==> src/rtl/alu_pkg.sv <==
// Shared definitions for the add/negate arithmetic unit:
// datapath width and the 2-bit operation encodings.
package alu_pkg;

   localparam int WIDTH = 32;
   localparam int MSB   = WIDTH - 1;

   typedef enum logic [1:0] {
      OP_ADD = 2'b00,
      OP_SUB = 2'b01,
      OP_NEG = 2'b10,
      OP_RSV = 2'b11
   } op_e;

endpackage

==> src/rtl/add_neg_unit_32_if.sv <==
// Operand/result bundle of the add/negate unit.
// master drives in_valid/op/Ra/Rb/cin; slave returns sum/cout/ovf/out_valid.
interface add_neg_unit_32_if;
   import alu_pkg::*;

   logic             in_valid;
   logic [1:0]       op;
   logic [WIDTH-1:0] Ra;
   logic [WIDTH-1:0] Rb;
   logic             cin;
   logic [WIDTH-1:0] sum;
   logic             cout;
   logic             ovf;
   logic             out_valid;

   modport master (
      output in_valid, op, Ra, Rb, cin,
      input  sum, cout, ovf, out_valid
   );

   modport slave (
      input  in_valid, op, Ra, Rb, cin,
      output sum, cout, ovf, out_valid
   );

endinterface

==> src/rtl/adder32_core.sv <==
// Combinational 32-bit adder with carry-in.
// Ports: a, b operands; ci carry-in; s sum; co carry-out.
module adder32_core
   import alu_pkg::*;
(
   input  logic [WIDTH-1:0] a,
   input  logic [WIDTH-1:0] b,
   input  logic             ci,
   output logic [WIDTH-1:0] s,
   output logic             co
);

   logic [WIDTH:0] t;

   assign t       = {1'b0, a} + {1'b0, b} + {{WIDTH{1'b0}}, ci};
   assign {co, s} = t;

endmodule

==> src/rtl/negate32_core.sv <==
// Two's-complement negate: y = ~x + 1 (mod 2^32).
// Ports: x_i operand; y_o result; co_o increment carry (1 only for x=0).
module negate32_core
   import alu_pkg::*;
(
   input  logic [WIDTH-1:0] x_i,
   output logic [WIDTH-1:0] y_o,
   output logic             co_o
);

   logic [WIDTH-1:0] inv;
   logic [WIDTH-1:0] zero;

   assign inv  = ~x_i;
   assign zero = '0;

   adder32_core u_inc (
      .a  (inv),
      .b  (zero),
      .ci (1'b1),
      .s  (y_o),
      .co (co_o)
   );

endmodule

==> src/rtl/add_neg_unit_32.sv <==
// Registered ADD/SUB/NEG unit, one-cycle latency, no backpressure.
// Ports: clock, clear (async active-low), bus (slave side of the bundle).
module add_neg_unit_32
   import alu_pkg::*;
(
   input  logic               clock,
   input  logic               clear,
   add_neg_unit_32_if.slave   bus
);

   logic [WIDTH-1:0] neg_b;
   logic             neg_co;
   logic [WIDTH-1:0] add_b;
   logic [WIDTH-1:0] add_s;
   logic             add_co;

   logic [WIDTH-1:0] sum_d,  sum_q;
   logic             cout_d, cout_q;
   logic             ovf_d,  ovf_q;
   logic             vld_q;

   negate32_core u_neg (
      .x_i  (bus.Rb),
      .y_o  (neg_b),
      .co_o (neg_co)
   );

   // SUB feeds the negated Rb into the shared adder;
   // the negate carry is not part of the SUB carry-out.
   assign add_b = (bus.op == OP_SUB) ? neg_b : bus.Rb;

   adder32_core u_add (
      .a  (bus.Ra),
      .b  (add_b),
      .ci (bus.cin),
      .s  (add_s),
      .co (add_co)
   );

   always_comb begin
      sum_d  = '0;
      cout_d = 1'b0;
      ovf_d  = 1'b0;
      unique case (bus.op)
         OP_ADD, OP_SUB: begin
            sum_d  = add_s;
            cout_d = add_co;
            // like-signed inputs producing an unlike-signed sum
            ovf_d  = (bus.Ra[MSB] == add_b[MSB]) &&
                     (add_s[MSB] != bus.Ra[MSB]);
         end
         OP_NEG: begin
            sum_d  = neg_b;
            cout_d = neg_co;
            // only the most negative value fails to negate
            ovf_d  = (bus.Rb == {1'b1, {MSB{1'b0}}});
         end
         OP_RSV: begin
            sum_d  = '0;
            cout_d = 1'b0;
            ovf_d  = 1'b0;
         end
      endcase
   end

   always_ff @(posedge clock or negedge clear) begin
      if (!clear) begin
         sum_q  <= '0;
         cout_q <= 1'b0;
         ovf_q  <= 1'b0;
         vld_q  <= 1'b0;
      end else begin
         vld_q <= bus.in_valid;
         if (bus.in_valid) begin
            sum_q  <= sum_d;
            cout_q <= cout_d;
            ovf_q  <= ovf_d;
         end
      end
   end

   assign bus.sum       = sum_q;
   assign bus.cout      = cout_q;
   assign bus.ovf       = ovf_q;
   assign bus.out_valid = vld_q;

endmodule

==> src/flat_wrapper.sv <==
// flat-port wrapper written by rule: the top's interface ports become plain ports
module add_neg_unit_32_flat import alu_pkg::*;
  (clock, clear, bus_in_valid, bus_op, bus_Ra, bus_Rb, bus_cin, bus_sum, bus_cout, bus_ovf, bus_out_valid);
  add_neg_unit_32_if bus_i ();
  input  logic clock;
  input  logic clear;
  input wire logic [$bits(bus_i.in_valid)-1:0] bus_in_valid;
  input wire logic [$bits(bus_i.op)-1:0] bus_op;
  input wire logic [$bits(bus_i.Ra)-1:0] bus_Ra;
  input wire logic [$bits(bus_i.Rb)-1:0] bus_Rb;
  input wire logic [$bits(bus_i.cin)-1:0] bus_cin;
  output wire logic [$bits(bus_i.sum)-1:0] bus_sum;
  output wire logic [$bits(bus_i.cout)-1:0] bus_cout;
  output wire logic [$bits(bus_i.ovf)-1:0] bus_ovf;
  output wire logic [$bits(bus_i.out_valid)-1:0] bus_out_valid;
  assign bus_i.in_valid = bus_in_valid;
  assign bus_i.op = bus_op;
  assign bus_i.Ra = bus_Ra;
  assign bus_i.Rb = bus_Rb;
  assign bus_i.cin = bus_cin;
  assign bus_sum = bus_i.sum;
  assign bus_cout = bus_i.cout;
  assign bus_ovf = bus_i.ovf;
  assign bus_out_valid = bus_i.out_valid;
  add_neg_unit_32 u_core (.clock(clock), .clear(clear), .bus(bus_i));
endmodule
==> config.mk <==
export PLATFORM = ihp-sg13g2
export DESIGN_NAME = add_neg_unit_32_flat
export DESIGN_NICKNAME = d
export VERILOG_FILES = /design/src/rtl/alu_pkg.sv /design/src/rtl/add_neg_unit_32_if.sv /design/src/rtl/adder32_core.sv /design/src/rtl/negate32_core.sv /design/src/rtl/add_neg_unit_32.sv /design/src/flat_wrapper.sv
export SDC_FILE = /design/constraint.sdc
export NUM_CORES = 1
export LEC_CHECK = 0
export CORE_ASPECT_RATIO = 1.75
export CORE_MARGIN = 22
export CORE_UTILIZATION = 40
export DETAILED_ROUTE_END_ITERATION = 8
export DONT_BUFFER_PORTS = 1
export PLACE_DENSITY_LB_ADDON = 0.25
export SKIP_CTS_REPAIR_TIMING = 1
export SYNTH_ARGS = -nofsm -noshare
export SYNTH_HDL_FRONTEND = slang
export SYNTH_HIERARCHICAL = 1
export SYNTH_SLANG_ARGS = --single-unit
==> constraint.sdc <==
create_clock -name clock -period 4.6 [get_ports clock]
set_clock_uncertainty 0.2 [all_clocks]
set_input_delay 0.46 -clock clock [delete_from_list [all_inputs] [get_ports clock]]
set_output_delay 0.46 -clock clock [all_outputs]
set_load 0.05 [all_outputs]
==> results of run 1 <==
==> report_power, final <==
part           internal [W]  switching [W]  total (W)
Combinational      0.000243       0.000276   0.000519
Sequential         0.000520       0.000177   0.000698
Clock              0.000147      0.0000980   0.000246
Total              0.000910       0.000552    0.00146
==> through the flow <==
step | std cells | utilization
3_5_place_dp | 972 | 0.445
2_1_floorplan | 978 | -
4_1_cts | 986 | 0.455
3_3_place_gp | 972 | 0.445
6_report | 986 | 0.455
5_1_grt | 986 | 0.455
==> worst paths after layout <==
kind	depth (start not counted)	to	from
max in group asynchronous	0	u_core/bus.sum[12]	clear
worst min register to register	2	u_core/bus.sum[31]	u_core/bus.sum[31]
min in group asynchronous	0	u_core/bus.sum[29]	clear
worst min-delay path	0	u_core/bus.out_valid	bus_in_valid
worst max register to register	2	u_core/bus.ovf	u_core/bus.ovf
worst max-delay path	28	u_core/bus.ovf	bus_Rb[1]
==> synth_stat cells (all sizes together) (13+ instances only) <==
| master | count |
|---|---|
| a21o | 30 |
| a21oi | 40 |
| a221oi | 14 |
| a22oi | 13 |
| and2 | 18 |
| buf | 24 |
| dfrbpq | 35 |
| inv | 58 |
| mux2 | 67 |
| nand2 | 114 |
| nand2b | 21 |
| nand3 | 29 |
| nor2 | 60 |
| nor3 | 19 |
| nor4 | 18 |
| o21ai | 98 |
| or2 | 14 |
| xnor2 | 82 |
| xor2 | 46 |
==> cell usage in the layout (no fill, tap or decap), types with 2 or more instances in the layout <==
| cell | count |
|---|---|
| o21ai_1 | 98 |
| tielo | 141 |
| a22oi_1 | 13 |
| a21oi_1 | 40 |
| nor4_2 | 6 |
| or3_2 | 2 |
| or3_1 | 2 |
| and2_1 | 18 |
| buf_1 | 18 |
| nor2_1 | 58 |
| mux2_1 | 66 |
| a221oi_1 | 14 |
| nor2_2 | 2 |
| xnor2_1 | 82 |
| nand2b_1 | 21 |
| nand4_1 | 7 |
| and3_1 | 6 |
| inv_2 | 32 |
| dfrbpq_1 | 35 |
| or4_1 | 2 |
| a21o_1 | 30 |
| nand2_1 | 113 |
| or2_1 | 14 |
| nor4_1 | 12 |
| inv_1 | 30 |
| tiehi | 4 |
| and4_1 | 4 |
| xor2_1 | 46 |
| and4_2 | 2 |
| nand3_1 | 29 |
| nor3_1 | 19 |
| buf_8 | 9 |
| nand3b_1 | 4 |
| nor2b_1 | 4 |
==> flip-flops by register name, summed over array words and instances, names as in the netlist <==
name,count
u_core/bus.sum,32
u_core/bus.ovf,1
u_core/bus.cout,1
u_core/bus.out_valid,1
==> per-layer routing <==
| metal | vias up | routed length, um |
|---|---|---|
| Metal1 | 3061 | - |
| Metal3 | 121 | 9800 |
| Metal2 | 2405 | 13300 |
| Metal4 | 0 | 848 |
| Metal5 | - | 0 |
==> logic make-up (layout without fill, tap and decap cells) <==
| family | Yosys count | after routing | synth area share |
|---|---|---|---|
| other | 2 | 145 | 0.00141 |
| DFF | 35 | 35 | 0.167 |
| xor gates and xnor gates | 128 | 128 | 0.181 |
| and+or+nand+nor | 326 | 326 | 0.279 |
| AOI/OAI and AO/OA | 195 | 195 | 0.193 |
| muxes | 67 | 67 | 0.119 |
| buffers and inverters | 82 | 90 | 0.0606 |
==> layout make-up <==
class,count,area [um2],area share
tie cells,145,1050,0.0920
repair buffers,18,131,0.0114
inverters,58,379,0.0332
clock inverters,5,27.2,0.00238
flip-flops and latches,35,1710,0.150
multi-input cells,716,7920,0.692
clock buffers,9,212,0.0186
==> metrics.txt, run 1 <==
worst hold slack=0.117 ns; gpl congestion=0.506; chip height=256 um; Setup TNS Final=0 ns; drt first pass iters=4; crit path max fanout=5; routed wire length=24000 um; largest net degree at the start of global routing=39; GR Util Metal4=0.00277; post-synth cell types=39; cell family with most CP delay=compound AO/OA/AOI/OAI gates; pre-CTS setup slack=0.255 ns; TritonCTS buffer count=9; pins over their fanout limit=0; Avg Cell Area, Syn=12.3 um2; initial antenna violation count=0; CTS tree=built; row cnt=55; cells after synthesis=835; # setup viols final=0; ys flop type=dfrbpq_1; vias per cell=5.67; CP Launch Type=input pin; CP Data Arrival Time=4.03 ns; antenna diode count=0; largest cells by area after synthesis=dfrbpq_1, mux2_1, xnor2_1; Pwr per Cell Area=128 nW/um2; CP Capture Type=flop; share of layout cells above drive strength 1=0.0568; Power Total=0.00146 W; Sink Count=35; Initial Util=0.408; Worst Path Required=4.44 ns; Clock Latency Late Sink=0.18 ns; Most Crowded Layer GR=Metal2; CTS Buffer Depth=2; reg-to-reg setup timing slack=3.72 ns; CTS root buffer=buf_8; Vias=5587; worst hold path type=input pin to flop; Crit-path slowest cell=a221oi_1; worst rel slew slack=0.831; Warnings, synthesis=7; I/O Pins=105; post-synthesis sequential area ratio=0.167; Total Routing Usage GR=0.0764; Final Hold Vio Count=0; final worst slack=0.416 ns; # fillers=1638; worst path bufs/invs=1; die area=42300 um2; global route total overflow=0; Synth Cell Area=10300 um2; Placed Area=11200 um2; Worst Tran Pin Value=0.424 ns; Synth top area share=0.167; VDD IR-drop max=3.37 mV; Static Leak=885 nW; drt wl/cell=24.3 um; cell taking the most area after synthesis=dfrbpq_1; Core ar.=25100 um2; CP max stage delay=0.24 ns; H-tree depth=3; Metal3 Use GR=0.111; Seq cells post-synth=35; DRC errors left=0; RSZ-0062 raised after global routing=no; Area Growth Syn to Fin=11.3%; IO Port Bufs=0; tap cells=0; max_cap viols=0; DPL Wire Length=20000 um; number of global-route vias before repair=5260; CP Class=input pin to flop; # nets final=1053; Metal2 Use GR=0.201; Tcrit/Tclk final=0.910; Max Freq=239 MHz; Period minus WS final=4.18 ns; DIE WIDTH=165 um; cell area after layout=11400 um2; Worst-path clk slew=0.03 ns; status=finished, final reports clean; Starting DRT DRC Count=234; global-route wire length before repair=35800 um; Post-DRT Antenna Nets=0; max-slew violation count=0
Power figures use the tool's default switching activity.
==> run 2: changes to the inputs <==
Settings changed: BUFFER_PORTS_ARGS set to -buffer_cell sg13g2_buf_4, DONT_BUFFER_PORTS 1 to not set.
==> metrics.txt, run 2 (synthesis results as in run 1) <==
routed wire length=24100 um (was 24000 um); commonest non-fill, non-tap cell in the layout=tielo (unchanged); CP Data Arrival Time=4.10 ns (was 4.03 ns); vias per cell=5.41 (was 5.67); chip height=256 um (unchanged); Final Util=0.522 (was 0.455); global route total overflow=0 (unchanged); Initial Util=0.408 (unchanged); largest net degree at the start of global routing=11 (was 39); CP Capture Type=flop (unchanged); Pwr per Cell Area=123 nW/um2 (was 128 nW/um2); drt first pass iters=4 (unchanged); Most common cell on crit path=a21oi_1; gpl congestion=0.503 (was 0.506); Total Routing Usage GR=0.0777 (was 0.0764); most frequent cells in the layout=tielo, nand2_1, buf_4 (was tielo, nand2_1, o21ai_1); IO Port Bufs=104 (was 0); CP max stage delay=0.22 ns (was 0.24 ns); area occupied by multi-input gates=7920 um2 (unchanged); max-slew violation count=0 (unchanged); Area Growth Syn to Fin=27.9% (was 11.3%); Core ar.=25100 um2 (unchanged); number of global-route vias before repair=5815 (was 5260); cell family with most CP delay=compound AO/OA/AOI/OAI gates (unchanged); status=finished, final reports clean (unchanged); Starting DRT DRC Count=305 (was 234); Post-DRT Antenna Nets=0 (unchanged); reg2reg path depth=2 (unchanged); DPL Wire Length=21100 um (was 20000 um); crit path max fanout=6 (was 5); Worst Tran Pin Value=0.422 ns (was 0.424 ns); CP Class=input pin to flop (unchanged); Largest register FFs=32 (unchanged); H-tree depth=3 (unchanged); row cnt=55 (unchanged); die area=42300 um2 (unchanged); worst reg2reg endpoint=u_core/bus.ovf (unchanged); Final Hold Vio Count=0 (unchanged); Inst Count DP=1098 (was 972); drt wl/cell=21.6 um (was 24.3 um); DRC errors left=0 (unchanged); # fillers=1573 (was 1638); Hold Path Depth=1 (was 0); Setup TNS Final=0 ns (unchanged); min-delay src=u_core/bus.sum[1] (was bus_in_valid); global-route wire length before repair=37300 um (was 35800 um); worst rel slew slack=0.832 (was 0.831); max_cap viols=0 (unchanged); Max Freq=235 MHz (was 239 MHz); VDD IR-drop max=4.46 mV (was 3.37 mV); worst path bufs/invs=3 (was 1); CTS root buffer=buf_8 (unchanged); # setup viols final=0 (unchanged); pins over their fanout limit=0 (unchanged); Vias=6040 (was 5587); Worst-path clk slew=0.03 ns (about the same); CTS Buffer Depth=2 (unchanged); Tcrit/Tclk final=0.924 (was 0.910); DIE WIDTH=165 um (unchanged); worst hold path type=flop to flop (was input pin to flop); TritonCTS buffer count=9 (unchanged); Static Leak=802 nW (was 885 nW); worst hold slack=0.116 ns (was 0.117 ns); final non-filler cell total=1116 (was 986); hold endpoint=u_core/bus.sum[1] (was u_core/bus.out_valid); Crit-path slowest cell=nand4_1 (was a221oi_1); register area=1710 um2 (unchanged); I/O Pins=105 (unchanged); reg-to-reg setup timing slack=3.94 ns (was 3.72 ns); Period minus WS final=4.25 ns (was 4.18 ns); Clock Latency Late Sink=0.17 ns (was 0.18 ns); CTS tree=built (unchanged); Reg-to-Reg Start=u_core/bus.ovf (unchanged); Worst Path Required=4.45 ns (was 4.44 ns); RSZ-0062 raised after global routing=no (unchanged); share of layout cells above drive strength 1=0.145 (was 0.0568); CP Launch Type=input pin (unchanged); Sink Count=35 (unchanged); initial antenna violation count=0 (unchanged); # nets final=1183 (was 1053); antenna diode count=0 (unchanged); tap cells=0 (unchanged)
-- run 2: cell count changes in the layout (fill, tap and decap cells not counted), sizes merged --
| cell | change |
|---|---|
| buf | +130 |
-- run 2: cell type report --
cell class	instances	share of cell area
clock buffer	9	0.0162
clock inverter	5	0.00207
inverter	58	0.0289
multi-input combinational	716	0.603
sequential	35	0.131
tie	145	0.0801
timing repair buffer	148	0.140
-- run 2: how the worst max path moves through the flow --
stage                     slack (ns)  cells after the start              to       from
after CTS                       0.32                     29  u_core/bus.ovf  bus_Rb[1]
after global routing           0.008                     31  u_core/bus.ovf  bus_Rb[1]
after global placement          0.29                     27  u_core/bus.ovf  bus_Rb[1]
final                           0.35                     28  u_core/bus.ovf  bus_Rb[1]
after floorplan                 0.64                     28  u_core/bus.ovf  bus_Rb[1]
after detailed placement        0.14                     29  u_core/bus.ovf  bus_Rb[1]
-- run 2: layer usage --
layer	global-route usage	routed length, um
Metal4	0.00181	890
Metal3	0.111	9690
Metal2	0.208	13600
Metal5	0	0
-- run 2: power by group --
part	switching (W)	internal, W
clock	0.0000847	0.000147
combinational	0.000473	0.000351
sequential	0.0000339	0.000519
-- run 2: through the flow --
step	total power, W	setup slack, ns	cell area (um2)
after floorplan	0.00112	0.638	11300
after detailed placement	0.00138	0.143	12900
after global placement	0.00137	0.286	12900
after CTS	0.00162	0.320	13100
final	0.00161	0.347	13100
after global routing	0.00172	0.00807	13100
